This design was run with a modified .lib file in place of the original IHP SG13G2 PDK's. Gate delays, capacitances and power were changed (see the excerpt below), so these are not the results of the original IHP SG13G2. The PDK's .lef, .gds and wire RC files are unchanged.

`src/rtl/z80_bus_responder_pkg.sv`:
```
// Shared definitions for the Z80 bus responder: FSM states, I/O register
// offsets relative to IO_BASE, STATUS bit positions.
package z80_bus_responder_pkg;

    typedef enum logic [2:0] {
        ST_IDLE,
        ST_MRD,
        ST_MWR,
        ST_IORD,
        ST_IOWR,
        ST_INTA,
        ST_DONE
    } state_t;

    localparam logic [1:0] REG_VECTOR  = 2'd0;
    localparam logic [1:0] REG_STATUS  = 2'd1;
    localparam logic [1:0] REG_SCRATCH = 2'd2;
    localparam logic [7:0] REG_COUNT   = 8'd3;

    localparam int STATUS_IE     = 0;
    localparam int STATUS_PEND   = 1;
    localparam int STATUS_BUSERR = 7;

    // STATUS read value; unused bits read as zero.
    function automatic logic [7:0] status_byte(input logic bus_err, input logic pend,
                                               input logic ie);
        logic [7:0] s;
        s                = 8'h00;
        s[STATUS_BUSERR] = bus_err;
        s[STATUS_PEND]   = pend;
        s[STATUS_IE]     = ie;
        return s;
    endfunction

endpackage

```
`src/rtl/z80_bus_responder_irq_ctrl.sv`:
```
// Interrupt requester: synchronises irq_i, turns its rising edge into a
// sticky PEND flag, and drives a registered /INT from PEND & IE.
module z80_irq_ctrl (
    input  logic wb_clk_i,
    input  logic rst_n,
    input  logic irq_i,
    input  logic ie_wr_i,
    input  logic ie_wdata_i,
    input  logic pend_clr_i,
    output logic ie_o,
    output logic pend_o,
    output logic int_n_o
);

    logic sync1_q, sync2_q, prev_q;
    logic pend_q, pend_d;
    logic ie_q, ie_d;
    logic int_n_q;
    logic rise;

    assign rise = sync2_q & ~prev_q;

    // A fresh edge wins over a clear arriving in the same cycle.
    always_comb begin
        pend_d = rise | (pend_q & ~pend_clr_i);
        ie_d   = ie_wr_i ? ie_wdata_i : ie_q;
    end

    // Two-flop synchroniser, edge history, PEND/IE and the /INT output.
    always_ff @(posedge wb_clk_i or negedge rst_n) begin
        if (!rst_n) begin
            sync1_q <= 1'b0;
            sync2_q <= 1'b0;
            prev_q  <= 1'b0;
            pend_q  <= 1'b0;
            ie_q    <= 1'b0;
            int_n_q <= 1'b1;
        end else begin
            sync1_q <= irq_i;
            sync2_q <= sync1_q;
            prev_q  <= sync2_q;
            pend_q  <= pend_d;
            ie_q    <= ie_d;
            int_n_q <= ~(pend_q & ie_q);
        end
    end

    assign ie_o    = ie_q;
    assign pend_o  = pend_q;
    assign int_n_o = int_n_q;

endmodule

```
`src/rtl/z80_bus_responder.sv`:
```
// Target side of the Z80 bus: memory window on a ready/valid port with
// /WAIT stretching, three I/O registers, and the IM2 vector for INTA.
//
// state | meaning
// IDLE  | no cycle in progress, watching sampled strobes
// MRD   | memory read request outstanding, /WAIT held low
// MWR   | memory write request outstanding, /WAIT held low
// IORD  | I/O register value placed on the data bus
// IOWR  | I/O register written this cycle
// INTA  | interrupt vector placed on the data bus
// DONE  | response given, waiting for the CPU to end its cycle
module z80_bus_responder
    import z80_bus_responder_pkg::*;
#(
    parameter logic [15:0] MEM_BASE = 16'h0000,
    parameter int          MEM_AW   = 14,
    parameter logic [7:0]  IO_BASE  = 8'h10,
    parameter int          TIMEOUT  = 255
) (
    input  logic              wb_clk_i,
    input  logic              rst_n,
    input  logic [15:0]       a,
    input  logic [7:0]        d_in,
    output logic [7:0]        d_out,
    output logic              d_oe,
    input  logic              m1_n,
    input  logic              mreq_n,
    input  logic              iorq_n,
    input  logic              rd_n,
    input  logic              wr_n,
    input  logic              rfsh_n,
    output logic              wait_n,
    output logic              int_n,
    output logic [MEM_AW-1:0] mem_addr,
    output logic [7:0]        mem_wdata,
    output logic              mem_valid,
    output logic              mem_we,
    input  logic [7:0]        mem_rdata,
    input  logic              mem_ready,
    input  logic              irq_i,
    output logic              bus_err
);

    localparam logic [7:0] TO_LAST = 8'(TIMEOUT - 1);

    // Registered strobe samples, active high.
    logic mreq_q, iorq_q, rd_q, wr_q, m1_q, rfsh_q;
    logic [15:0] a_q;
    logic [7:0]  din_q;

    state_t state_q, state_d;
    logic [7:0]        d_out_q, d_out_d;
    logic              d_oe_q, d_oe_d;
    logic              wait_n_q, wait_n_d;
    logic              mem_valid_q, mem_valid_d;
    logic              mem_we_q, mem_we_d;
    logic [MEM_AW-1:0] mem_addr_q, mem_addr_d;
    logic [7:0]        mem_wdata_q, mem_wdata_d;
    logic [7:0]        cnt_q, cnt_d;
    logic              bus_err_q, bus_err_d;
    logic [7:0]        vector_q, vector_d;
    logic [7:0]        scratch_q, scratch_d;
    logic              inta_q, inta_d;

    logic       win_hit, io_hit, mem_cyc;
    logic [7:0] io_off, io_rdata;
    logic       ie, pend, ie_wr, pend_clr;

    assign win_hit = (a_q[15:MEM_AW] == MEM_BASE[15:MEM_AW]);
    assign io_off  = a_q[7:0] - IO_BASE;
    assign io_hit  = (io_off < REG_COUNT);
    assign mem_cyc = mreq_q & ~rfsh_q;

    // Sample the CPU pins once per clock; all decisions use these.
    always_ff @(posedge wb_clk_i or negedge rst_n) begin
        if (!rst_n) begin
            mreq_q <= 1'b0;
            iorq_q <= 1'b0;
            rd_q   <= 1'b0;
            wr_q   <= 1'b0;
            m1_q   <= 1'b0;
            rfsh_q <= 1'b0;
            a_q    <= 16'h0000;
            din_q  <= 8'h00;
        end else begin
            mreq_q <= ~mreq_n;
            iorq_q <= ~iorq_n;
            rd_q   <= ~rd_n;
            wr_q   <= ~wr_n;
            m1_q   <= ~m1_n;
            rfsh_q <= ~rfsh_n;
            a_q    <= a;
            din_q  <= d_in;
        end
    end

    // I/O register read mux.
    always_comb begin
        io_rdata = 8'h00;
        case (io_off[1:0])
            REG_VECTOR:  io_rdata = vector_q;
            REG_STATUS:  io_rdata = status_byte(bus_err_q, pend, ie);
            REG_SCRATCH: io_rdata = scratch_q;
            default:     io_rdata = 8'h00;
        endcase
    end

    // Next-state, bus outputs and register writes.
    always_comb begin
        state_d     = state_q;
        d_out_d     = d_out_q;
        d_oe_d      = d_oe_q;
        wait_n_d    = wait_n_q;
        mem_valid_d = mem_valid_q;
        mem_we_d    = mem_we_q;
        mem_addr_d  = mem_addr_q;
        mem_wdata_d = mem_wdata_q;
        cnt_d       = cnt_q;
        bus_err_d   = bus_err_q;
        vector_d    = vector_q;
        scratch_d   = scratch_q;
        inta_d      = inta_q;
        ie_wr       = 1'b0;
        pend_clr    = 1'b0;

        case (state_q)
            ST_IDLE: begin
                if (m1_q && iorq_q) begin
                    state_d = ST_INTA;
                    d_out_d = vector_q;
                    d_oe_d  = 1'b1;
                    inta_d  = 1'b1;
                end else if (iorq_q && rd_q && io_hit) begin
                    state_d = ST_IORD;
                    d_out_d = io_rdata;
                    d_oe_d  = 1'b1;
                end else if (iorq_q && wr_q && io_hit) begin
                    state_d = ST_IOWR;
                    case (io_off[1:0])
                        REG_VECTOR:  vector_d = din_q;
                        REG_STATUS: begin
                            ie_wr    = 1'b1;
                            pend_clr = din_q[STATUS_PEND];
                            if (din_q[STATUS_BUSERR]) bus_err_d = 1'b0;
                        end
                        REG_SCRATCH: scratch_d = din_q;
                        default: ;
                    endcase
                end else if (mem_cyc && rd_q && win_hit) begin
                    state_d     = ST_MRD;
                    mem_valid_d = 1'b1;
                    mem_we_d    = 1'b0;
                    wait_n_d    = 1'b0;
                    mem_addr_d  = a_q[MEM_AW-1:0];
                    cnt_d       = 8'h00;
                end else if (mem_cyc && wr_q && win_hit) begin
                    state_d     = ST_MWR;
                    mem_valid_d = 1'b1;
                    mem_we_d    = 1'b1;
                    wait_n_d    = 1'b0;
                    mem_addr_d  = a_q[MEM_AW-1:0];
                    mem_wdata_d = din_q;
                    cnt_d       = 8'h00;
                end
            end
            ST_MRD, ST_MWR: begin
                if (mem_ready) begin
                    state_d     = ST_DONE;
                    mem_valid_d = 1'b0;
                    mem_we_d    = 1'b0;
                    wait_n_d    = 1'b1;
                    if (state_q == ST_MRD) begin
                        d_out_d = mem_rdata;
                        d_oe_d  = 1'b1;
                    end
                end else if (cnt_q == TO_LAST) begin
                    // Give up on the backing memory so the CPU is not hung.
                    state_d     = ST_DONE;
                    mem_valid_d = 1'b0;
                    mem_we_d    = 1'b0;
                    wait_n_d    = 1'b1;
                    bus_err_d   = 1'b1;
                    if (state_q == ST_MRD) begin
                        d_out_d = 8'hFF;
                        d_oe_d  = 1'b1;
                    end
                end else begin
                    cnt_d = cnt_q + 8'd1;
                end
            end
            ST_IORD, ST_IOWR, ST_INTA: state_d = ST_DONE;
            ST_DONE: begin
                // Refresh MREQ is not part of the cycle being served.
                if (!rd_q && !wr_q && !iorq_q && !mem_cyc) begin
                    state_d  = ST_IDLE;
                    d_oe_d   = 1'b0;
                    inta_d   = 1'b0;
                    pend_clr = inta_q;
                end
            end
            default: state_d = ST_IDLE;
        endcase
    end

    // FSM and register state.
    always_ff @(posedge wb_clk_i or negedge rst_n) begin
        if (!rst_n) begin
            state_q     <= ST_IDLE;
            d_out_q     <= 8'h00;
            d_oe_q      <= 1'b0;
            wait_n_q    <= 1'b1;
            mem_valid_q <= 1'b0;
            mem_we_q    <= 1'b0;
            mem_addr_q  <= '0;
            mem_wdata_q <= 8'h00;
            cnt_q       <= 8'h00;
            bus_err_q   <= 1'b0;
            vector_q    <= 8'hFF;
            scratch_q   <= 8'h00;
            inta_q      <= 1'b0;
        end else begin
            state_q     <= state_d;
            d_out_q     <= d_out_d;
            d_oe_q      <= d_oe_d;
            wait_n_q    <= wait_n_d;
            mem_valid_q <= mem_valid_d;
            mem_we_q    <= mem_we_d;
            mem_addr_q  <= mem_addr_d;
            mem_wdata_q <= mem_wdata_d;
            cnt_q       <= cnt_d;
            bus_err_q   <= bus_err_d;
            vector_q    <= vector_d;
            scratch_q   <= scratch_d;
            inta_q      <= inta_d;
        end
    end

    z80_irq_ctrl u_irq (
        .wb_clk_i   (wb_clk_i),
        .rst_n      (rst_n),
        .irq_i      (irq_i),
        .ie_wr_i    (ie_wr),
        .ie_wdata_i (din_q[STATUS_IE]),
        .pend_clr_i (pend_clr),
        .ie_o       (ie),
        .pend_o     (pend),
        .int_n_o    (int_n)
    );

    assign d_out     = d_out_q;
    assign d_oe      = d_oe_q;
    assign wait_n    = wait_n_q;
    assign mem_valid = mem_valid_q;
    assign mem_we    = mem_we_q;
    assign mem_addr  = mem_addr_q;
    assign mem_wdata = mem_wdata_q;
    assign bus_err   = bus_err_q;

endmodule

```
`config.mk`:
```
export PLATFORM = ihp-sg13g2
export DESIGN_NAME = z80_bus_responder
export DESIGN_NICKNAME = d
export VERILOG_FILES = /design/src/rtl/z80_bus_responder_pkg.sv /design/src/rtl/z80_bus_responder_irq_ctrl.sv /design/src/rtl/z80_bus_responder.sv
export SDC_FILE = /design/constraint.sdc
export NUM_CORES = 1
export LEC_CHECK = 0
export ABC_AREA = 1
export BUFFER_PORTS_ARGS = -buffer_cell sg13g2_buf_4
export CAP_MARGIN = 20
export CORE_ASPECT_RATIO = 2
export CORE_MARGIN = 25
export CORE_UTILIZATION = 45
export CTS_CLUSTER_DIAMETER = 60
export CTS_CLUSTER_SIZE = 5
export DETAILED_ROUTE_END_ITERATION = 8
export GPL_TIMING_DRIVEN = 0
export LIB_FILES = /design/modified/sg13g2_stdcell_typ_1p20V_25C.lib
export PLACE_DENSITY_LB_ADDON = 0.3
export SLEW_MARGIN = 20
export SYNTH_ARGS = -nofsm -noshare
export SYNTH_HDL_FRONTEND = slang
export SYNTH_SLANG_ARGS = --single-unit
```
`constraint.sdc`:
```
create_clock -name wb_clk_i -period 1.2 [get_ports wb_clk_i]
set_input_delay 0.06 -clock wb_clk_i [delete_from_list [all_inputs] [get_ports wb_clk_i]]
set_output_delay 0.06 -clock wb_clk_i [all_outputs]
set_load 0.03 [all_outputs]
```
`ihp-sg13g2_excerpts/config.mk`:
```
# From ihp-sg13g2/config.mk (excerpt)
# A value set with ?= is a default, which the design's own settings replace.
export DONT_USE_CELLS += \
sg13g2_lgcp_1 \
sg13g2_sighold \
sg13g2_slgcp_1 \
sg13g2_dfrbp_2
export MIN_ROUTING_LAYER    ?= Metal2
export MAX_ROUTING_LAYER    ?= Metal5
```
`ihp-sg13g2_excerpts/tech.lef`:
```
# From ihp-sg13g2/lef/sg13g2_tech.lef (excerpt)
LAYER Metal1
  TYPE ROUTING ;
  DIRECTION HORIZONTAL ;
  PITCH 0.42 ;
  WIDTH 0.16 ;
END Metal1
LAYER Metal2
  TYPE ROUTING ;
  DIRECTION VERTICAL ;
  PITCH 0.48 ;
  WIDTH 0.20 ;
END Metal2
LAYER Metal3
  TYPE ROUTING ;
  DIRECTION HORIZONTAL ;
  PITCH 0.42 ;
  WIDTH 0.20 ;
END Metal3
LAYER Metal4
  TYPE ROUTING ;
  DIRECTION VERTICAL ;
  PITCH 0.48 ;
  WIDTH 0.20 ;
END Metal4
LAYER Metal5
  TYPE ROUTING ;
  DIRECTION HORIZONTAL ;
  PITCH 0.42 ;
  WIDTH 0.20 ;
END Metal5
# From ihp-sg13g2/lef/sg13g2_stdcell.lef (excerpt)
SITE CoreSite
  CLASS CORE ;
  SIZE 0.48 BY 3.78 ;
END CoreSite
```
`ihp-sg13g2_excerpts/setRC.tcl`:
```
# From ihp-sg13g2/setRC.tcl (excerpt)
# kohm/um and pF/um, for estimates until the routed wires are extracted.
set_layer_rc -layer Metal2 -resistance 2.53519E-03 -capacitance 1.69121E-04
set_layer_rc -layer Metal3 -resistance 1.54329E-03 -capacitance 1.82832E-04
set_layer_rc -layer Metal4 -resistance 6.31424E-04 -capacitance 1.66454E-04
set_layer_rc -layer Metal5 -resistance 6.84051E-04 -capacitance 8.57431E-05
set_wire_rc -signal -resistance 2.07259E-03 -capacitance 1.73072E-04
set_wire_rc -clock -resistance 2.48603E-03 -capacitance 1.44812E-04
```
`ihp-sg13g2_excerpts/modified/cells.lib`:
```
/* modified .lib: these are not the original PDK's values */
/* Excerpt of the modified library that the flow read. It holds, for a selection of cell families,
   the type with the most instances after synthesis of run 1. Some cells of the worst setup path
   after layout of run 1 are included. Some of that path's arcs have their delay table, with only
   the index points near the path's slews and loads. Of an arc's conditions, only those that set its
   delay on the path are kept. The other tables are samples, cut to their first index points. Other
   cells, attributes and tables are omitted. */
/* /design/modified/sg13g2_stdcell_typ_1p20V_25C.lib (modified) */
library (sg13g2_stdcell_typ_1p20V_25C) {
  delay_model : table_lookup;
  capacitive_load_unit (1,pf);
  leakage_power_unit : "1pW";
  time_unit : "1ns";
  voltage_unit : "1V";
  input_threshold_pct_fall : 50;
  input_threshold_pct_rise : 50;
  nom_voltage : 1.2;
  output_threshold_pct_fall : 50;
  output_threshold_pct_rise : 50;
  slew_lower_threshold_pct_fall : 20;
  slew_lower_threshold_pct_rise : 20;
  slew_upper_threshold_pct_fall : 80;
  slew_upper_threshold_pct_rise : 80;
  power_lut_template (POWER_7x7ds1) {
    variable_1 : input_transition_time;
    variable_2 : total_output_net_capacitance;
  }
  lu_table_template (TIMING_DELAY_7x7ds1) {
    variable_1 : input_net_transition;
    variable_2 : total_output_net_capacitance;
  }
  power_lut_template (passive_POWER_7x1ds1) {
    variable_1 : input_transition_time;
  }
  cell (sg13g2_a21oi_1) {
    area : 9.072;
    cell_leakage_power : 202.624;
    pin (Y) {
      direction : "output";
      function : "!((A1*A2)+B1)";
      timing () {
        related_pin : "A1";
        timing_sense : negative_unate;
        timing_type : combinational;
        cell_rise (TIMING_DELAY_7x7ds1) {
          index_1 ("0.0186, 0.0966");
          index_2 ("0.001, 0.0234, 0.039");
          values ( \
            "0.0426883, 0.16262, 0.24455", \
            "0.0661095, 0.192157, 0.274473" \
          );
        }
      }
    }
    pin (A1) {
      direction : "input";
      capacitance : 0.002381;
      rise_capacitance : 0.00235888;
      fall_capacitance : 0.00240312;
    }
    pin (A2) {
      direction : "input";
      capacitance : 0.0024091;
      rise_capacitance : 0.0024457;
      fall_capacitance : 0.0023725;
    }
    pin (B1) {
      direction : "input";
      capacitance : 0.00227385;
      rise_capacitance : 0.00232955;
      fall_capacitance : 0.00221815;
    }
  }
  cell (sg13g2_and2_1) {
    area : 9.072;
    cell_leakage_power : 119.721;
    pin (X) {
      direction : "output";
      function : "(A*B)";
    }
    pin (A) {
      direction : "input";
      capacitance : 0.00241543;
      rise_capacitance : 0.00241715;
      fall_capacitance : 0.0024137;
    }
    pin (B) {
      direction : "input";
      capacitance : 0.00240931;
      rise_capacitance : 0.00246002;
      fall_capacitance : 0.0023586;
    }
  }
  cell (sg13g2_and2_2) {
    area : 10.8864;
    pin (X) {
      direction : "output";
      function : "(A*B)";
      timing () {
        related_pin : "B";
        timing_sense : positive_unate;
        timing_type : combinational;
        cell_rise (TIMING_DELAY_7x7ds1) {
          index_1 ("0.0186, 0.0966, 0.174");
          index_2 ("0.001, 0.0468");
          values ( \
            "0.0699692, 0.133017", \
            "0.0971887, 0.160808", \
            "0.117132, 0.182173" \
          );
        }
      }
    }
    pin (A) {
      direction : "input";
      capacitance : 0.00241171;
      rise_capacitance : 0.00241551;
      fall_capacitance : 0.0024079;
    }
    pin (B) {
      direction : "input";
      capacitance : 0.00242556;
      rise_capacitance : 0.00248084;
      fall_capacitance : 0.00237028;
    }
  }
  cell (sg13g2_buf_1) {
    area : 7.2576;
    pin (X) {
      direction : "output";
      function : "A";
      timing () {
        related_pin : "A";
        timing_sense : positive_unate;
        timing_type : combinational;
        cell_fall (TIMING_DELAY_7x7ds1) {
          index_1 ("0.0186, 0.0966, 0.174");
          index_2 ("0.001, 0.0234");
          values ( \
            "0.0474285, 0.0971019", \
            "0.0769332, 0.127922", \
            "0.0948789, 0.147118" \
          );
        }
      }
    }
    pin (A) {
      direction : "input";
      capacitance : 0.00178808;
      rise_capacitance : 0.00181126;
      fall_capacitance : 0.0017649;
    }
  }
  cell (sg13g2_buf_4) {
    area : 14.5152;
    cell_leakage_power : 401.451;
    pin (X) {
      direction : "output";
      function : "A";
    }
    pin (A) {
      direction : "input";
      capacitance : 0.0029247;
      rise_capacitance : 0.00304877;
      fall_capacitance : 0.00280064;
    }
  }
  cell (sg13g2_dfrbpq_1) {
    area : 48.9888;
    cell_leakage_power : 816.826;
    pin (Q) {
      direction : "output";
      function : "IQ";
      timing () {
        related_pin : "CLK";
        timing_sense : non_unate;
        timing_type : rising_edge;
        cell_fall (TIMING_DELAY_7x7ds1) {
          index_1 ("0.0186, 0.0966");
          index_2 ("0.001, 0.0234");
          values ( \
            "0.126514, 0.171477", \
            "0.157353, 0.202419" \
          );
        }
      }
    }
    pin (CLK) {
      direction : "input";
      capacitance : 0.00276968;
      rise_capacitance : 0.00296935;
      fall_capacitance : 0.00253673;
      internal_power () {
        rise_power (passive_POWER_7x1ds1) {
          index_1 ("0.0186, 0.0966, 0.174");
          values ( \
            "0.00983165, 0.00948784, 0.00951134" \
          );
        }
      }
    }
    pin (D) {
      direction : "input";
      capacitance : 0.00141962;
      rise_capacitance : 0.00140953;
      fall_capacitance : 0.00142972;
    }
    pin (RESET_B) {
      direction : "input";
      capacitance : 0.00508666;
      rise_capacitance : 0.00509659;
      fall_capacitance : 0.00507838;
    }
    ff (IQ,IQN) {
      clear : "RESET_B'";
      clocked_on : "CLK";
      next_state : "D";
    }
  }
  cell (sg13g2_inv_1) {
    area : 5.4432;
    cell_leakage_power : 84.4243;
    pin (Y) {
      direction : "output";
      function : "!(A)";
      timing () {
        related_pin : "A";
        timing_sense : negative_unate;
        timing_type : combinational;
        cell_fall (TIMING_DELAY_7x7ds1) {
          index_1 ("0.0186, 0.0966, 0.174");
          index_2 ("0.001, 0.0234");
          values ( \
            "0.0222699, 0.080806", \
            "0.0444463, 0.131992", \
            "0.0564556, 0.170122" \
          );
        }
      }
      internal_power () {
        related_pin : "A";
        rise_power (POWER_7x7ds1) {
          index_1 ("0.0186, 0.0966, 0.174");
          index_2 ("0.001, 0.0234, 0.039");
          values ( \
            "0.00109323, 0.00140582, 0.00140152", \
            "0.0010929, 0.00123181, 0.00128701", \
            "0.00122501, 0.00119171, 0.00122505" \
          );
        }
      }
    }
    pin (A) {
      direction : "input";
      capacitance : 0.00283878;
      rise_capacitance : 0.00289001;
      fall_capacitance : 0.00278755;
    }
  }
  cell (sg13g2_mux2_1) {
    area : 18.144;
    cell_leakage_power : 384.289;
    pin (X) {
      direction : "output";
      function : "(!S*A0)+(S*A1)";
      timing () {
        related_pin : "S";
        timing_sense : negative_unate;
        timing_type : combinational;
        when : "(A0 * !A1)";
        cell_fall (TIMING_DELAY_7x7ds1) {
          index_1 ("0.0186, 0.0966");
          index_2 ("0.001, 0.0234");
          values ( \
            "0.0970249, 0.143279", \
            "0.120394, 0.166598" \
          );
        }
      }
      internal_power () {
        related_pin : "S";
        rise_power (POWER_7x7ds1) {
          index_1 ("0.0186, 0.0966, 0.174");
          index_2 ("0.001, 0.0234");
          values ( \
            "0.00916754, 0.00955194", \
            "0.00907528, 0.0094402", \
            "0.00904377, 0.00933718" \
          );
        }
      }
    }
    pin (A0) {
      direction : "input";
      capacitance : 0.00214102;
      rise_capacitance : 0.00217372;
      fall_capacitance : 0.00210832;
    }
    pin (A1) {
      direction : "input";
      capacitance : 0.00222115;
      rise_capacitance : 0.00225371;
      fall_capacitance : 0.00218859;
    }
    pin (S) {
      direction : "input";
      capacitance : 0.00388874;
      rise_capacitance : 0.00392437;
      fall_capacitance : 0.0038531;
    }
  }
  cell (sg13g2_nand2_1) {
    area : 7.2576;
    cell_leakage_power : 69.0588;
    pin (Y) {
      direction : "output";
      function : "!(A*B)";
    }
    pin (A) {
      direction : "input";
      capacitance : 0.00202015;
      rise_capacitance : 0.00204935;
      fall_capacitance : 0.00199095;
    }
    pin (B) {
      direction : "input";
      capacitance : 0.00208468;
      rise_capacitance : 0.00216722;
      fall_capacitance : 0.00200214;
    }
  }
  cell (sg13g2_nand3_1) {
    area : 9.072;
    pin (Y) {
      direction : "output";
      function : "!(A*B*C)";
      timing () {
        related_pin : "B";
        timing_sense : negative_unate;
        timing_type : combinational;
        cell_fall (TIMING_DELAY_7x7ds1) {
          index_1 ("0.0186, 0.0966, 0.174");
          index_2 ("0.001, 0.0234");
          values ( \
            "0.0682429, 0.241463", \
            "0.101505, 0.285523", \
            "0.123439, 0.325902" \
          );
        }
      }
    }
    pin (A) {
      direction : "input";
      capacitance : 0.00201584;
      rise_capacitance : 0.00204102;
      fall_capacitance : 0.00199066;
    }
    pin (B) {
      direction : "input";
      capacitance : 0.00210664;
      rise_capacitance : 0.00218044;
      fall_capacitance : 0.00203285;
    }
    pin (C) {
      direction : "input";
      capacitance : 0.00208542;
      rise_capacitance : 0.00217017;
      fall_capacitance : 0.00200066;
    }
  }
  cell (sg13g2_nor2_1) {
    area : 7.2576;
    cell_leakage_power : 121.898;
    pin (Y) {
      direction : "output";
      function : "!(A+B)";
    }
    pin (A) {
      direction : "input";
      capacitance : 0.00276702;
      rise_capacitance : 0.00274108;
      fall_capacitance : 0.00279295;
    }
    pin (B) {
      direction : "input";
      capacitance : 0.00265634;
      rise_capacitance : 0.00272342;
      fall_capacitance : 0.00258926;
    }
  }
  cell (sg13g2_nor2b_2) {
    area : 12.7008;
    pin (Y) {
      direction : "output";
      function : "!(A+!B_N)";
      timing () {
        related_pin : "A";
        timing_sense : negative_unate;
        timing_type : combinational;
        cell_fall (TIMING_DELAY_7x7ds1) {
          index_1 ("0.0186, 0.0966, 0.174");
          index_2 ("0.001, 0.0468");
          values ( \
            "0.0210548, 0.0800225", \
            "0.0412603, 0.128533", \
            "0.0518924, 0.165013" \
          );
        }
      }
    }
    pin (A) {
      direction : "input";
      capacitance : 0.0051612;
      rise_capacitance : 0.00530346;
      fall_capacitance : 0.00501895;
    }
    pin (B_N) {
      direction : "input";
      capacitance : 0.00243923;
      rise_capacitance : 0.00247977;
      fall_capacitance : 0.00239869;
    }
  }
  cell (sg13g2_o21ai_1) {
    area : 9.072;
    cell_leakage_power : 151.968;
    pin (Y) {
      direction : "output";
      function : "!((A1+A2)*B1)";
      timing () {
        related_pin : "A1";
        timing_sense : negative_unate;
        timing_type : combinational;
        cell_rise (TIMING_DELAY_7x7ds1) {
          index_1 ("0.0186, 0.0966, 0.174");
          index_2 ("0.001, 0.0234");
          values ( \
            "0.0648363, 0.216918", \
            "0.0924879, 0.248351", \
            "0.110467, 0.275252" \
          );
        }
      }
    }
    pin (A1) {
      direction : "input";
      capacitance : 0.00313554;
      rise_capacitance : 0.00322169;
      fall_capacitance : 0.0030494;
    }
    pin (A2) {
      direction : "input";
      capacitance : 0.00310676;
      rise_capacitance : 0.00328061;
      fall_capacitance : 0.0029329;
    }
    pin (B1) {
      direction : "input";
      capacitance : 0.00298496;
      rise_capacitance : 0.00306865;
      fall_capacitance : 0.00290127;
    }
  }
  cell (sg13g2_or2_1) {
    area : 9.072;
    cell_leakage_power : 121.789;
    pin (X) {
      direction : "output";
      function : "(A+B)";
      timing () {
        related_pin : "A";
        timing_sense : positive_unate;
        timing_type : combinational;
        cell_rise (TIMING_DELAY_7x7ds1) {
          index_1 ("0.0186, 0.0966");
          index_2 ("0.001, 0.0234, 0.039");
          values ( \
            "0.0636944, 0.138245, 0.187325", \
            "0.105689, 0.180832, 0.229971" \
          );
        }
      }
    }
    pin (A) {
      direction : "input";
      capacitance : 0.00264156;
      rise_capacitance : 0.00263145;
      fall_capacitance : 0.00265166;
    }
    pin (B) {
      direction : "input";
      capacitance : 0.00245792;
      rise_capacitance : 0.00251339;
      fall_capacitance : 0.00240244;
    }
  }
  cell (sg13g2_xnor2_1) {
    area : 14.5152;
    cell_leakage_power : 194.767;
    pin (Y) {
      direction : "output";
      function : "!(A^B)";
      timing () {
        related_pin : "A";
        timing_sense : non_unate;
        timing_type : combinational;
        cell_rise (TIMING_DELAY_7x7ds1) {
          index_1 ("0.0186, 0.0966");
          index_2 ("0.001, 0.0234, 0.039");
          values ( \
            "0.0407971, 0.139811, 0.20726", \
            "0.0614534, 0.163937, 0.231659" \
          );
        }
      }
    }
    pin (A) {
      direction : "input";
      capacitance : 0.00393525;
      rise_capacitance : 0.00395849;
      fall_capacitance : 0.00391202;
    }
    pin (B) {
      direction : "input";
      capacitance : 0.00356182;
      rise_capacitance : 0.00357673;
      fall_capacitance : 0.00354691;
    }
  }
}
```
# results with the modified .lib
# --- After elaboration in Yosys (flattened, before gate mapping) ---
# Index checks and enable logic that the tools add are counted.
classes:
  bitwise_logic: 19
  eq_ne: 25
  mux: 75
  order_cmp: 1
  addsub: 2
  n_reduce_logical: 36
ops:
  columns: ["operator", "count"]
  rows:
  - ["$mux 8", 13]
  - ["$mux 1", 41]
  - ["$pmux 8 s2", 2]
  - ["$mux 14", 2]
  - ["$mux 3", 8]
  - ["$pmux 8 s3", 1]
  - ["$ne 2x2->1 const B", 11]
  - ["$reduce_and 5->1", 3]
  - ["$not 1->1", 14]
  - ["$logic_and 1x1->1", 12]
  - ["$pmux 1 s2", 6]
  - ["$pmux 3 s4", 1]
  - ["$reduce_and 6->1", 2]
  - ["$eq 3x3->1 const B", 3]
  - ["$ne 3x3->1 const B", 3]
  - ["$add 8x1->8 const B", 1]
  - ["$eq 8x8->1 const B", 1]
  - ["$lt 8x2->1 const B", 1]
  - ["$reduce_and 4->1", 2]
  - ["$reduce_and 8->1", 1]
  - ["$sub 8x5->8 const B", 1]
  - ["$reduce_and 7->1", 1]
  - ["$eq 3x2->1 const B", 2]
  - ["$ne 6x6->1 const B", 1]
  - ["15 further kinds", 25]
totals:
  wordCells: 185
  regBits: 99
  out_inout_bits: 36
  in_bits: 42

# --- Depth between registers and ports, before layout ---
# Gate-level depths: netlist of run 1.
logic_depth:
  word_depth: 10
  ltp_mapped: 12
  depth_no_buf: 11

# --- Modules after synthesis ---
# From an unflattened synthesis of run 1, not the netlist that was laid out.
hier_totals:
  hier_cells: 416
  area_unflattened_um2: 7663.4
by_module_without_submodules:
  columns: ["module", "cells_per_inst", "seq_area_each_um2", "n_inst", "area_per_inst_um2"]
  rows:
  - ["z80_bus_responder", 402, 4556.0, 1, 7289.7]
  - ["z80_irq_ctrl", 14, 293.9, 1, 373.8]

# --- Least setup slack after synthesis of run 1 ---
# Ideal clock, no wire load.
synth_path:
  path_type: "register to register"
  from: "register state_q[1]"
  to: "register d_out_q[0], in the netlist d_out[0]"
  setup_slack_ps: 123
  setup_time_ps: 97
  required_ps: 1103
  t_arrival_ps: 980
  stages_incl_launch_ff: 12
  n_path_buf: 1
  period_less_slack_ps: 1077
  path_cell_list: "dfrbpq_1 > inv_1 > nor3_2 > nor2_1 > inv_1 > nand2_1 > buf_4 > nor2_2 > nand2_1 > nand2_1 > nor2_2 > mux2_1"
synth_between:
  elab_chain_cells: 4
  elab_cells_between_ends: 10
  classes_between: "eq/ne: 5; mux: 1; reduce/logical: 4"
synth_lines:
  columns: ["item", "line_no", "source"]
  rows:
  - ["start, declared", "z80_bus_responder.sv:51", "state_t state_q, state_d;"]
  - ["start signal, assigned", "z80_bus_responder.sv:222", "state_q <= state_d;"]
  - ["$eq 3x1->1 or $eq 3x2->1 (tied branches)", "z80_bus_responder.sv:126, z80_bus_responder.sv:172, z80_bus_responder.sv:183", null]
  - ["$reduce_or 2->1", "z80_bus_responder.sv:126", "case (state_q)"]
  - ["$ne 3x3->1 (no line) (tied with other cells)", null, null]
  - ["$reduce_and 4->1 (no line)", null, null]
  - ["end signal, assigned", "z80_bus_responder.sv:223", "d_out_q <= d_out_d;"]
  - ["end, declared", "z80_bus_responder.sv:52", "logic [7:0] d_out_q, d_out_d;"]
# Several ways; a longest one is shown, not always the timed one.
# A chain may end at the register's enable or synchronous reset.

# --- Worst setup path in the final report of run 1 ---
layout_path:
  from: "register a_q[7]"
  to: "register d_out_q[1], in the netlist d_out[1]"
layout_between:
  elab_chain_cells: 5
layout_lines:
  columns: ["item", "line_no", "source"]
  rows:
  - ["start, declared", "z80_bus_responder.sv:48", "logic [15:0] a_q;"]
  - ["start signal, assigned", "z80_bus_responder.sv:83", "a_q <= 16'h0000;"]
  - ["start signal, assigned", "z80_bus_responder.sv:92", "a_q <= a;"]
  - ["$sub 8x5->8", "z80_bus_responder.sv:70", "assign io_off = a_q[7:0] - IO_BASE;"]
  - ["$lt 8x2->1", "z80_bus_responder.sv:71", "assign io_hit = (io_off < REG_COUNT);"]
  - ["$logic_and 1x1->1", "z80_bus_responder.sv:133", "end else if (iorq_q && rd_q && io_hit) begin"]
  - ["$ne 3x3->1 (no line)", null, null]
  - ["$reduce_and 4->1 (no line)", null, null]
# Every way passes these cells.

# --- Use of the excerpt's cells after synthesis of run 1 ---
synth_cells_by_type:
  columns: ["cell_type", "count", "total_area_um2"]
  rows:
  - ["dfrbpq_1", 99, 4849.9]
  - ["inv_1", 68, 370.1]
  - ["nand2_1", 43, 312.1]
  - ["o21ai_1", 37, 335.7]
  - ["nor2_1", 31, 225.0]
  - ["a21oi_1", 27, 244.9]
  - ["mux2_1", 19, 344.7]
  - ["and2_1", 7, 63.5]
  - ["nand3_1", 7, 63.5]
  - ["buf_4", 6, 87.1]
  - ["xnor2_1", 2, 29.0]
  - ["nor2b_2", 2, 25.4]
  - ["or2_1", 1, 9.1]
  - ["buf_1", 1, 7.3]
  - ["other types (14)", 59, 656.2]
  - ["total", 409, 7623.5]

# --- Cell delays on the worst setup path of the routed design of run 1 ---
# Extracted parasitics: loads include the wires, and delays are computed at the effective capacitance, not at the whole load.
layout_launch:
  path_type: "register to register"
  launch_clock_arrival_ns: 0.2354
layout_path_arcs:
  columns: ["cell_type", "arc", "edge_in_out", "wire_delay_in_ns", "in_slew_ns", "fanout", "output_load_pF", "arc_delay_ns", "t_out_ns"]
  rows:
  - ["dfrbpq_1", "CLK -> Q", "rise -> fall", 0.0000, 0.0239, 2, 0.0084, 0.1434, 0.3789]
  - ["nor2_2", "A -> Y", "fall -> rise", 0.0000, 0.0284, 2, 0.0126, 0.0812, 0.4602]
  - ["nand3_1", "B -> Y", "rise -> fall", 0.0003, 0.0719, 1, 0.0058, 0.1300, 0.5904]
  - ["nor2b_2", "A -> Y", "fall -> rise", 0.0000, 0.0955, 3, 0.0118, 0.0907, 0.6811]
  - ["and2_2", "B -> X", "rise -> rise", 0.0002, 0.0794, 2, 0.0132, 0.1081, 0.7894]
  - ["nor2b_2", "A -> Y", "rise -> fall", 0.0002, 0.0363, 6, 0.0289, 0.0651, 0.8547]
  - ["buf_1", "A -> X", "fall -> fall", 0.0002, 0.0633, 2, 0.0151, 0.0961, 0.9510]
  - ["nor2_2", "B -> Y", "fall -> rise", 0.0002, 0.0503, 1, 0.0089, 0.0687, 1.0199]
  - ["inv_1", "A -> Y", "rise -> fall", 0.0001, 0.0604, 1, 0.0086, 0.0593, 1.0793]
  - ["nor2_2", "B -> Y", "fall -> rise", 0.0001, 0.0441, 2, 0.0153, 0.0881, 1.1676]
  - ["buf_2", "A -> X", "rise -> rise", 0.0002, 0.0862, 1, 0.0158, 0.1002, 1.2679]
  - ["mux2_1", "S -> X", "rise -> fall", 0.0006, 0.0401, 1, 0.0021, 0.1058, 1.3743]
layout_capture:
  t_arrival_ns: 1.3743
  required_ns: 1.3399
  setup_slack_ns: -0.0344

# results with the modified .lib
==> summary by stage, run 1 <==
Timing
The share of the clock period used by the worst path is 1.029. The number of hold violations in the final report is 0. The maximum clock frequency is just over 0.8 GHz. The number of pins with negative max-slew slack in the final report came to 0. Counting I/O delays and the setup requirement, the final critical path takes 1234 ps.

The worst hold margin is 53.17 ps. Between clock sinks in the finished design, the worst skew comes to around 5.7 ps. Setup repair after global routing could not meet its margin everywhere.

The actual slew at the worst max-slew pin is 384.4 ps. In this run the tightest slew margin relative to its limit is 0.8467. The final critical-path setup slack is -34.43 ps. Summed over all failing endpoints, the final setup total negative slack is -262.5 ps. The max-fanout violation count is 1. The number of setup violations in the final report is 11.

Clocking
The clock network latency to the later pin of the worst-skew pair is between 200 and 250 ps. The CTS buffer count is 17. The TritonCTS sink count is 99. The root buffer cell is sg13g2_buf_8. The clock-pin slew on the worst setup and hold paths is 20 ps. The maximum level of the CTS H-tree is 4. The buffer levels on the longest clock path is 2.

The clock tree from TritonCTS is done.

Logic synthesis
The number of nets in the synthesized netlist is 451. Among all flip-flop cells after synthesis, the most frequent one is sg13g2_dfrbpq_1. The mean cell area of the mapped netlist is 18.64 um^2. The largest total area in the synthesized netlist belongs to sg13g2_dfrbpq_1. The synthesis warning total is 1. In this run, synthesis produced a sequential element count of 99. Of the post-synthesis cell area, the dominant cell type holds 0.6362. The commonest cells after synthesis are 99 x sg13g2_dfrbpq_1, 68 x sg13g2_inv_1, 43 x sg13g2_nand2_1. The synthesized instance count is 409.

The cell area that synthesis handed to floorplanning was roughly 7600 um^2. The share of the Yosys chip area taken by registers is 0.6362. The count of unique library cells instantiated by Yosys is 28.

After synthesis, the cell types taking the most area are sg13g2_dfrbpq_1 64%, sg13g2_inv_1 4.9%, sg13g2_mux2_1 4.5%. In the post-synthesis netlist, the cell with the most instances is sg13g2_dfrbpq_1.

Layout
The share of cells above drive strength 1 is 0.3093. For this run, the share of the core covered by cells in the final layout is 0.6862. The repair_antennas step left the layout with diodes totalling 0.

In the final design database the tool counted 668 nets. The synthesis-to-layout area growth is 48.93%.

Detailed routing
The first-iteration detailed-routing DRC count is 287. The number of vias in the routed layout is 3,737. The count of nets left with antenna violations once routing finished came out at 0.

For this run, design rule violations remaining after detail routing come to 0. Dividing the detail-routed wire length by the instance count gives roughly 27 um. After detailed routing, the number of vias per cell comes to 5.867. The number of search-and-repair iterations in the first detailed-routing pass is 4.

The total detailed-routing wirelength is 17.22 mm.

Min path
The worst hold path belongs to the class in2reg.

Floorplan
The count of inserted tapcells is 0. The initial utilization of the core area, before any placement, comes to 0.4607. 78 I/O pins were placed. The die area is 33,250 um^2. The die is 234.1 um tall. The floorplan has 48 rows. The placeable core region is around 17,000 um^2. From left edge to right edge, the die measures 142.0 um.

Outcome
The final reports fail on fanout limit, setup timing. The run finished, with violations left.

Power and ir drop
In this run the static leakage power is approximately 0.48 uW. The total chip power is 11,870 uW. The worst ir drop on vdd is around 0.014 V. In this run the power density over the cells is 1046 nW/um^2.

Global routing
The global route total overflow is 0. The via count of the first global-routing pass is around 3,600. Entering global routing, the biggest net connects 17 pins. The global-route track usage on Metal2 is 0.1968. The number of antenna violations at the first check in global routing is 0. The layer carrying the most global-route usage is Metal2. For this run, global-route usage on Metal4 was measured as 0.005001. The overall track demand over capacity in global routing is 0.07135. The Metal3 track demand over resource in global routing is 0.09539. The first global-routing pass estimated between 20 and 30 mm of wire.

Worst setup path
The worst setup path category is reg2reg. The kind of start point of the critical path is a flip-flop. The worst setup path is captured at a flip-flop. At the worst endpoint, the arrival time is 1370 ps. The critical-path maximum fanout is 6. For the worst setup path, the data required time is 1340 ps.

Place
The worst setup slack before clock tree synthesis is -449.5 ps. The HPWL reported at the end of detailed placement is around 12 mm. The final weighted congestion in routability-driven placement is 0.5163. Buffers placed on the I/O ports in this run total slightly below 80.

Run
The number of violations of the max-capacitance limit is 0.
==> worst max-delay path, cell delays in order (launching register included) <==
cell             delay [ps]
sg13g2_dfrbpq_1         140
sg13g2_nor2_2            80
sg13g2_nand3_1          130
sg13g2_nor2b_2           90
sg13g2_and2_2           110
sg13g2_nor2b_2           70
sg13g2_buf_1            100
sg13g2_nor2_2            70
sg13g2_inv_1             60
sg13g2_nor2_2            90
sg13g2_buf_2            100
sg13g2_mux2_1           110
==> routing by layer <==
metal | wire length (um) | up-vias | part of all wire
Metal2 | 9522 | 1701 | 0.55
Metal4 | 1053 | 2 | 0.061
Metal5 | 10 | - | 0.00058
Metal1 | - | 1880 | -
Metal3 | 6632 | 154 | 0.39
==> cell type report <==
class,instances,area (um^2)
multi-input combinational,231,2439
buffer,8,161.5
timing repair buffer,200,2671
clock inverter,13,70.76
sequential,99,4861
clock buffer,17,749.3
inverter,69,402.8
fill,712,5193
==> placed cells by master (no fill, tap or decap), drive strengths merged, types with 2 or more instances in the layout <==
master,synthesis,layout
a221oi,3,3
buf,10,194
dfrbpq,99,99
nor2b,6,6
mux2,19,19
and2,7,7
dlygate4sd3,0,31
a22oi,15,15
inv,69,82
a21oi,27,27
o21ai,37,37
nand2,43,43
nand3,7,7
nor3,22,22
xnor2,2,2
nand4,2,2
nor2,35,35
and3,2,2
==> per-stage QoR <==
stage,cell area [um^2],instances
final,11350,637
after detailed placement,8923,511
after global routing,11350,637
after global placement,8742,486
after CTS,10800,620
after floorplan,7624,409
==> registers in the layout, summed over array words and instances, names as in the netlist, 3 cells and up <==
| name | cells |
|---|---|
| a_q | 16 |
| cnt_q | 8 |
| din_q | 8 |
| mem_wdata | 8 |
| vector_q | 8 |
| d_out | 8 |
| scratch_q | 8 |
| state_q | 3 |
| mem_addr | 14 |
==> path summary, 6_finish.rpt <==
check | from | end | slack [ps] | cells past startpoint
min in group asynchronous | rst_n | vector_q[2]$_DFFE_PN1P_ | 260 | 3
hold reg to reg | u_irq.sync1_q$_DFF_PN0_ | u_irq.sync2_q$_DFF_PN0_ | 160 | 0
max in group asynchronous | rst_n | a_q[15]$_DFF_PN0_ | 370 | 5
hold / removal | mem_rdata[5] | d_out[5]$_DFFE_PN0P_ | 50 | 4
setup / recovery | a_q[7]$_DFF_PN0_ | d_out[1]$_DFFE_PN0P_ | -30 | 11
setup reg to reg | a_q[7]$_DFF_PN0_ | d_out[1]$_DFFE_PN0P_ | -30 | 11
==> logic make-up (layout without fill, tap and decap cells) <==
| group | count (synthesis) | count (layout) | share of synthesized area |
|---|---|---|---|
| and+or+nand+nor | 128 | 128 | 0.1423 |
| DFF | 99 | 99 | 0.6362 |
| AOI/OAI and AO/OA | 82 | 82 | 0.1032 |
| buffers and inverters | 79 | 307 | 0.06926 |
| muxes | 19 | 19 | 0.04522 |
| xor gates and xnor gates | 2 | 2 | 0.003808 |
==> repair_timing <==
item                                   CTS  global route
pin swaps                               18            31
endpoints found under the hold margin   31             0
resized for setup                       45            72
setup buffers                           48            24
hold buffers                            31             0
setup endpoints to repair               60            60
==> where the power goes <==
part | internal [uW] | switching, uW
clock network | 2480 | 905
logic | 1700 | 1660
registers | 4850 | 281
Note: power is estimated with default switching activity, not from simulation.
==> run 2: changes to the inputs <==
--- a/config.mk
+++ b/config.mk
@@ -5,7 +5,6 @@
 export SDC_FILE = /design/constraint.sdc
 export NUM_CORES = 1
 export LEC_CHECK = 0
-export ABC_AREA = 1
 export BUFFER_PORTS_ARGS = -buffer_cell sg13g2_buf_4
 export CAP_MARGIN = 20
 export CORE_ASPECT_RATIO = 2
@@ -14,10 +13,10 @@
 export CTS_CLUSTER_DIAMETER = 60
 export CTS_CLUSTER_SIZE = 5
 export DETAILED_ROUTE_END_ITERATION = 8
-export GPL_TIMING_DRIVEN = 0
 export LIB_FILES = /design/modified/sg13g2_stdcell_typ_1p20V_25C.lib
 export PLACE_DENSITY_LB_ADDON = 0.3
 export SLEW_MARGIN = 20
 export SYNTH_ARGS = -nofsm -noshare
 export SYNTH_HDL_FRONTEND = slang
 export SYNTH_SLANG_ARGS = --single-unit
+export TNS_END_PERCENT = 100
# results with the modified .lib
==> summary by stage, run 2 <==
Detailed routing
The total detailed-routing wirelength was 15.02 mm (was 17.22 mm). The number of design rule violations left after detail routing is 0 (unchanged). The per-cell routed wire length is 28.38 um (was 27.03 um). The number of search-and-repair iterations in the first detailed-routing pass is 4 (unchanged). The number of vias in the routed layout is 3,098 (was 3,737). The remaining number of nets flagged by the antenna check after routing came to 0 (unchanged). The first-iteration detailed-routing DRC count is 117 (was 287).

The number of vias per cell is 5.856 (was 5.867).

Floorplan
The count of inserted tapcells is 0 (unchanged). The number of placed I/O pins is 78 (unchanged). The chip width is 141.4 um (was 142.0 um).

The initial core utilization is 0.4664 (was 0.4607). The vertical die dimension is 232.8 um (was 234.1 um). The site row count is 47 (was 48).

The placeable core region is 16,120 um^2 (was 16,550 um^2). The die area is 32,910 um^2 (was 33,250 um^2).

Global routing
The number of antenna violations at the first check in global routing was 0 (unchanged). The maximum number of pins on one net before global-route repair is 17 (unchanged). The overall track demand over capacity in global routing is 0.06529 (was 0.07135). The global route total overflow is 0 (unchanged). The via count of the first global-routing pass was 3,277 (was 3,627). The first-pass GRT wire length came to 23.21 mm (was 25.77 mm).

Min path
The beginning of the worst hold path is mem_rdata[1] (was mem_rdata[5]). The class of the most critical hold timing path is in2reg (unchanged). The end point of the worst hold path is d_out[1]$_DFFE_PN0P_ (was d_out[5]$_DFFE_PN0P_). The hold-critical path depth was 4 (unchanged).

Clocking
The maximum level of the CTS H-tree is 4 (unchanged). The CTS buffer count came to 17 (unchanged). The root buffer cell is sg13g2_buf_8 (unchanged).

The TritonCTS sink count is 99 (unchanged). The clock network latency to the later pin of the worst-skew pair is 230 ps (was 240 ps). The clock-pin slew on the worst setup and hold paths is 20 ps (about the same). The buffer levels on the longest clock path is 2 (unchanged). The clock tree from TritonCTS is done (unchanged).

Worst setup path
The beginning of the worst register-to-register path is cnt_q[3]$_DFFE_PN0P_ (was a_q[7]$_DFF_PN0_). The worst setup path category is reg2reg (unchanged). The endpoint of the most critical register-to-register path is d_out[5]$_DFFE_PN0P_ (was d_out[1]$_DFFE_PN0P_). The endpoint required time on the critical path came to 1340 ps (about the same).

The critical path's most frequent cell is sg13g2_and4_1 (was sg13g2_nor2_2). Ordered cell list for the critical path: and4_1 -> nand4_1 -> nand3b_1 -> and4_1 -> buf_4 -> mux2_1 (was nor2_2 -> nand3_1 -> nor2b_2 -> and2_2 -> nor2b_2 -> buf_1 -> nor2_2 -> inv_1 -> nor2_2 -> buf_2 -> mux2_1). The kind of end point of the critical path was a flip-flop (unchanged). The reg2reg setup slack was 70 ps (was -30 ps). The standard cell with the maximum stage delay on the critical path is sg13g2_nand4_1 (was sg13g2_dfrbpq_1).

The critical-path maximum fanout is 6 (unchanged). The kind of start point of the critical path is a flip-flop (unchanged). The depth of the most critical reg-to-reg path came to 6 (was 11).

The largest incremental delay on the critical path was 200 ps (was 140 ps). The data arrival at the endpoint of the critical path is 1270 ps (was 1370 ps).

Logic synthesis
The most common flop cell mapped by yosys is sg13g2_dfrbpq_1 (unchanged). The cell with the most instances after synthesis is sg13g2_dfrbpq_1 (unchanged). The count of unique library cells instantiated by Yosys came to 32 (was 28). The synthesized instance count is 353 (was 409).

The area fraction of the dominant cell type after synthesis is 0.6452 (was 0.6362). The synthesis warning total is 1 (unchanged). The sequential-to-total area share from yosys stat is 0.6452 (was 0.6362). The number of synthesized register bits is 99 (unchanged). The post-synth design cell area came to 7517 um^2 (was 7624 um^2). The number of nets in the synthesized netlist is 395 (was 451). The mean cell area of the mapped netlist is 21.29 um^2 (was 18.64 um^2). The largest area contributor in the netlist is sg13g2_dfrbpq_1 (unchanged).

Most instantiated cells after synthesis: 99 x sg13g2_dfrbpq_1, 36 x sg13g2_mux2_1, 35 x sg13g2_inv_1 (was 99 x sg13g2_dfrbpq_1, 68 x sg13g2_inv_1, 43 x sg13g2_nand2_1). Top area cells in the synthesized netlist: sg13g2_dfrbpq_1 65%, sg13g2_mux2_1 8.7%, sg13g2_o21ai_1 3.0% (was sg13g2_dfrbpq_1 64%, sg13g2_inv_1 4.9%, sg13g2_mux2_1 4.5%).

Place
The quantity of I/O buffers inserted on ports was 77 (unchanged). The final weighted congestion in routability-driven placement was 0.5495 (was 0.5163). The worst setup slack before clock tree synthesis is 69.97 ps (was -449.5 ps). The HPWL reported at the end of detailed placement is 11.50 mm (was 12.24 mm).

Timing
Setup repair after global routing missed its margin: true (unchanged). The number of hold violations in the final report is 0 (unchanged). The number of pins with negative max-slew slack in the final report is 0 (unchanged). The headroom to the max-slew limit is 0.8549 (was 0.8467). The setup TNS is 0 ps (was -262.5 ps).

The worst setup skew after layout came to 3.112 ps (was 5.657 ps). The maximum clock frequency came to 0.8853 GHz (was 0.8101 GHz). The final critical-path required period came to 1130 ps (was 1234 ps). The final critical-path setup slack is 70.40 ps (was -34.43 ps). The max-fanout violation count is 1 (unchanged). The share of the clock period used by the worst path was 0.9413 (was 1.029). The actual slew at the worst max-slew pin came to 363.8 ps (was 384.4 ps). The number of setup violations in the final report is 0 (was 11).

Power and ir drop
The clock network fraction of total power is 0.345 (was 0.285). The worst ir drop on vdd is 0.01433 V (was 0.01353 V). The switching share of power was 0.1993 (was 0.2394).

The combinational cell fraction of total power is 0.171 (was 0.283). The leakage power total is 0.4865 uW (was 0.4751 uW). The total chip power was 9833 uW (was 11,870 uW). The internal portion of total power is 7872 uW (was 9031 uW). The net switching power is 1960 uW (was 2842 uW). The power density normalized to cell area is 962.2 nW/um^2 (was 1046 nW/um^2).

The portion of total power attributed to sequential cells was 0.484 (was 0.433).

Outcome
Outcome: finished, violations left (unchanged). Violations in the final reports: fanout limit (was fanout limit, setup timing).

Layout
Commonest cells after routing, fill and taps aside: 98 x sg13g2_dfrbpq_1, 80 x sg13g2_buf_4, 48 x sg13g2_inv_1, 39 x sg13g2_buf_1, 36 x sg13g2_mux2_1 (was 93 x sg13g2_dfrbpq_1, 81 x sg13g2_buf_4, 71 x sg13g2_inv_1, 66 x sg13g2_buf_1, 37 x sg13g2_o21ai_1). The register area is 4852 um^2 (was 4861 um^2). The filler cell count in the final layout is 752 (was 712). The register with the most flip-flops was a_q (unchanged). The synthesis-to-layout area growth is 35.94% (was 48.93%). The multi-input logic area is 2315 um^2 (was 2439 um^2).

The flip-flop count of the largest register after layout is 16 (unchanged). The diode insertion count for antenna repair came to 0 (unchanged). The most common cell after layout, fill and taps aside is sg13g2_dfrbpq_1 (unchanged). The number of nets in the finished design came to 560 (was 668). The share of cells above drive strength 1 is 0.2250 (was 0.3093).

Run
The number of violations of the max-capacitance limit came to 0 (unchanged).
[run 2: cell count changes in the layout (fill, tap and decap cells not counted), moves of 12 or more]
cell,previous run,this run
sg13g2_o21ai_1,37,25
sg13g2_mux2_1,19,36
sg13g2_nand2_1,31,15
sg13g2_nor2_2,15,2
sg13g2_inv_1,71,48
sg13g2_buf_1,66,39
[run 2: power by group through the flow]
stage	Clock, uW	Combinational, uW	Sequential, uW
finish	3390	1680	4760
global route	3560	1830	4810
CTS	3430	1680	4770
detailed placement	0	1590	4790
global placement	0	1560	4780
floorplan	0	617	4960
[run 2: cell type report]
class / instances / area share
Clock buffer: 17 / 0.07333
Multi-Input combinational cell: 205 / 0.2266
Clock inverter: 13 / 0.006925
Inverter: 35 / 0.01864
Sequential cell: 99 / 0.4748
Timing Repair Buffer: 160 / 0.1998
[run 2: kinds of logic after synthesis]
kind of cell	share of synthesized area
DFF	0.6452
and+or+nand+nor	0.1202
AOI/OAI and AO/OA	0.09796
buffers and inverters	0.04779
muxes	0.08690
xor gates and xnor gates	0.001931
[run 2: what timing repair did]
action,CTS,global route
endpoints found under the setup margin,0,40
setup buffers,0,2
hold buffers,31,0
resized for setup,0,10
endpoints found under the hold margin,31,0
[run 2: how the worst max path moves through the flow]
stage | startpoint | end | slack, ps | depth (start not counted)
floorplan | state_q[1]$_DFFE_PN0P_ | vector_q[4]$_DFFE_PN1P_ | 90 | 6
global placement | a_q[3]$_DFF_PN0_ | mem_addr[6]$_DFFE_PN0P_ | 90 | 7
detailed placement | a_q[7]$_DFF_PN0_ | vector_q[1]$_DFFE_PN1P_ | 70 | 7
CTS | a_q[7]$_DFF_PN0_ | mem_addr[3]$_DFFE_PN0P_ | 30 | 7
global route | a_q[7]$_DFF_PN0_ | u_irq.ie_o$_DFFE_PN0P_ | -8 | 6
finish | cnt_q[3]$_DFFE_PN0P_ | d_out[5]$_DFFE_PN0P_ | 70 | 6
[run 2: critical path: cells and delay by family (launching register included)]
| family | cells | cell delay [ps] |
|---|---|---|
| buf+inv | 1 | 110 |
| simple gates | 4 | 630 |
| flops | 1 | 170 |
| mux | 1 | 110 |
[run 2: through the flow]
stage | area [um^2] | std cells | utilization | hold WS [ps]
6_report | 10220 | 529 | 0.6340 | 82.41
5_1_grt | 10220 | 529 | 0.6340 | 69.11
4_1_cts | 10170 | 527 | 0.6310 | 64.17
3_5_place_dp | 8843 | 466 | 0.5487 | 139.3
3_3_place_gp | 8843 | 466 | 0.5487 | 139.2
2_1_floorplan | 7517 | 353 | - | 86.43
[run 2: metal layers]
metal | GRT usage | up-vias | wire length, um
Metal1 | - | 1636 | -
Metal2 | 0.1746 | 1398 | 8289
Metal3 | 0.09373 | 64 | 6275
Metal4 | 0.001528 | 0 | 450
Metal5 | 0 | - | 0
==> run 3: changes to the inputs <==
--- a/config.mk
+++ b/config.mk
@@ -9,7 +9,7 @@
 export CAP_MARGIN = 20
 export CORE_ASPECT_RATIO = 2
 export CORE_MARGIN = 25
-export CORE_UTILIZATION = 45
+export CORE_UTILIZATION = 30
 export CTS_CLUSTER_DIAMETER = 60
 export CTS_CLUSTER_SIZE = 5
 export DETAILED_ROUTE_END_ITERATION = 8
# results with the modified .lib
==> summary by stage, run 3 (synthesis gave the netlist of run 2 again) <==
Detailed routing
The number of vias in the routed layout is 3,095 (was 3,098). The length of routed wiring on Metal2 is 8.317 mm (was 8.289 mm). The first-iteration detailed-routing DRC count is 154 (was 117). The remaining number of nets flagged by the antenna check after routing is 0 (unchanged). The amount of wire on Metal4 after detailed routing came to 308 um (was 450 um). The number of vias per cell is 5.731 (was 5.856). The sum of Metal3 wire segment lengths after detailed routing is 6.483 mm (was 6.275 mm). The number of design rule violations left after detail routing is 0 (unchanged). The per-cell routed wire length is 27.98 um (was 28.38 um).

The number of search-and-repair iterations in the first detailed-routing pass is 5 (was 4). The total detailed-routing wirelength is 15.11 mm (was 15.02 mm).

Clocking
The root buffer cell is sg13g2_buf_8 (unchanged). The buffer levels on the longest clock path is 2 (unchanged). The clock tree from TritonCTS is done (unchanged). The clock-pin slew on the worst setup and hold paths is 20 ps (about the same).

The TritonCTS sink count is 99 (unchanged). The clock network latency to the later pin of the worst-skew pair was 230 ps (about the same). The maximum level of the CTS H-tree came to 4 (unchanged). The CTS buffer count is 17 (unchanged).

Timing
The number of hold violations in the final report came to 0 (unchanged). The number of pins with negative max-slew slack in the final report is 0 (unchanged). The share of the clock period used by the worst path was 0.9156 (was 0.9413). The setup TNS is 0 ps (unchanged). The final critical-path required period is 1099 ps (was 1130 ps). The actual slew at the worst max-slew pin was 255.2 ps (was 363.8 ps). The headroom to the max-slew limit is 0.8982 (was 0.8549). The maximum clock frequency is 0.9102 GHz (was 0.8853 GHz). The number of setup violations in the final report came to 0 (unchanged). The worst setup skew after layout is 4.899 ps (was 3.112 ps). The max-fanout violation count is 1 (unchanged).

Setup repair after global routing missed its margin: false (was true).

Run
The number of violations of the max-capacitance limit is 0 (unchanged).

Layout
The flip-flop count of the largest register after layout came to 16 (unchanged). The number of nets in the finished design is 571 (was 560). Commonest cells after routing, fill and taps aside: 99 x sg13g2_dfrbpq_1, 81 x sg13g2_buf_4, 50 x sg13g2_buf_1, 48 x sg13g2_inv_1, 36 x sg13g2_mux2_1 (was 98 x sg13g2_dfrbpq_1, 80 x sg13g2_buf_4, 48 x sg13g2_inv_1, 39 x sg13g2_buf_1, 36 x sg13g2_mux2_1). The register with the most flip-flops is a_q (unchanged).

The share of cells above drive strength 1 is 0.2204 (was 0.2250). The most common cell after layout, fill and taps aside is sg13g2_dfrbpq_1 (unchanged). The synthesis-to-layout area growth came to 37.56% (was 35.94%).

The diode insertion count for antenna repair is 0 (unchanged).

Floorplan
The count of inserted tapcells was 0 (unchanged). The initial core utilization is 0.3079 (was 0.4664). The vertical die dimension is 273.9 um (was 232.8 um).

The chip width is 161.9 um (was 141.4 um). The number of placed I/O pins is 78 (unchanged). The placeable core region is 24,410 um^2 (was 16,120 um^2).

The die area is 44,350 um^2 (was 32,910 um^2). The site row count came to 58 (was 47).

Place
The quantity of I/O buffers inserted on ports is 77 (unchanged). The final weighted congestion in routability-driven placement is 0.5065 (was 0.5495). The HPWL reported at the end of detailed placement is 11.82 mm (was 11.50 mm).

Power and ir drop
The leakage power total came to 0.9440 uW (was 0.4865 uW). The worst ir drop on vdd came to 0.009882 V (was 0.01433 V). The total chip power came to 9853 uW (was 9833 uW). The power density normalized to cell area is 952.9 nW/um^2 (was 962.2 nW/um^2).

Worst setup path
The endpoint required time on the critical path was 1340 ps (about the same). The data arrival at the endpoint of the critical path is 1240 ps (was 1270 ps). The worst setup path category was reg2reg (unchanged). The kind of start point of the critical path is a flip-flop (unchanged). The critical-path maximum fanout is 7 (was 6).

The kind of end point of the critical path is a flip-flop (unchanged).

Outcome
Outcome: finished, violations left (unchanged). Violations in the final reports: fanout limit (unchanged).

Global routing
The global route total overflow is 0 (unchanged). The number of antenna violations at the first check in global routing is 0 (unchanged). The maximum number of pins on one net before global-route repair came to 17 (unchanged).

The via count of the first global-routing pass is 3,184 (was 3,277). The overall track demand over capacity in global routing is 0.04774 (was 0.06529). The first-pass GRT wire length was 22.92 mm (was 23.21 mm).

Min path
The class of the most critical hold timing path is in2reg (unchanged).
[run 3: path summary, 6_finish.rpt]
kind | start | to | slack [ps] | cells after the start
hold reg to reg | u_irq.sync1_q$_DFF_PN0_ | u_irq.sync2_q$_DFF_PN0_ | 160 | 0
max in group asynchronous | rst_n | cnt_q[0]$_DFFE_PN0P_ | 350 | 4
hold / removal | mem_rdata[3] | d_out[3]$_DFFE_PN0P_ | 80 | 4
min in group asynchronous | rst_n | a_q[5]$_DFF_PN0_ | 340 | 2
setup / recovery | cnt_q[4]$_DFFE_PN0P_ | d_out[6]$_DFFE_PN0P_ | 100 | 6
setup reg to reg | cnt_q[4]$_DFFE_PN0P_ | d_out[6]$_DFFE_PN0P_ | 100 | 6
[run 3: critical path: stages (launching register included)]
cell,delay [ps]
sg13g2_dfrbpq_1,180
sg13g2_and4_1,170
sg13g2_nand4_1,180
sg13g2_nand3b_1,110
sg13g2_and4_2,190
sg13g2_buf_8,80
sg13g2_mux2_1,100
[run 3: metal layers]
metal / track usage / vias up / share of wire
Metal2: 0.1245 / 1376 / 0.55
Metal3: 0.07170 / 58 / 0.43
Metal4: 0 / 0 / 0.020
Metal5: 0 / - / 0
Metal1: - / 1661 / -
[run 3: final cells by class]
type / count / area, um^2
Clock inverter: 13 / 70.76
Sequential cell: 99 / 4850
Inverter: 35 / 190.5
Multi-Input combinational cell: 205 / 2332
Timing Repair Buffer: 171 / 2148
Clock buffer: 17 / 749.3
Fill cell: 1453 / 14070
[run 3: timing repair]
action	in CTS	in global routing
endpoints found under the setup margin	0	44
setup buffers	0	10
hold endpoints to repair	35	0
hold buffers	32	0
gates resized for setup	0	14
[run 3: power breakdown]
| part | total (uW) | switching [uW] | internal, uW |
|---|---|---|---|
| logic | 1690 | 833 | 857 |
| registers | 4750 | 209 | 4540 |
| clock network | 3410 | 931 | 2480 |
[run 3: through the flow]
step | setup slack (ps) | utilization | hold slack, ps | instances | cell area [um^2]
6_report | 101.3 | 0.4235 | 79.71 | 540 | 10340
5_1_grt | 2.644 | 0.4235 | 58.73 | 540 | 10340
4_1_cts | 22.65 | 0.4178 | 61.00 | 530 | 10200
3_5_place_dp | 35.26 | 0.3628 | 139.4 | 468 | 8858
3_3_place_gp | 48.67 | 0.3628 | 139.5 | 468 | 8858
2_1_floorplan | 94.38 | - | 86.43 | 353 | 7517
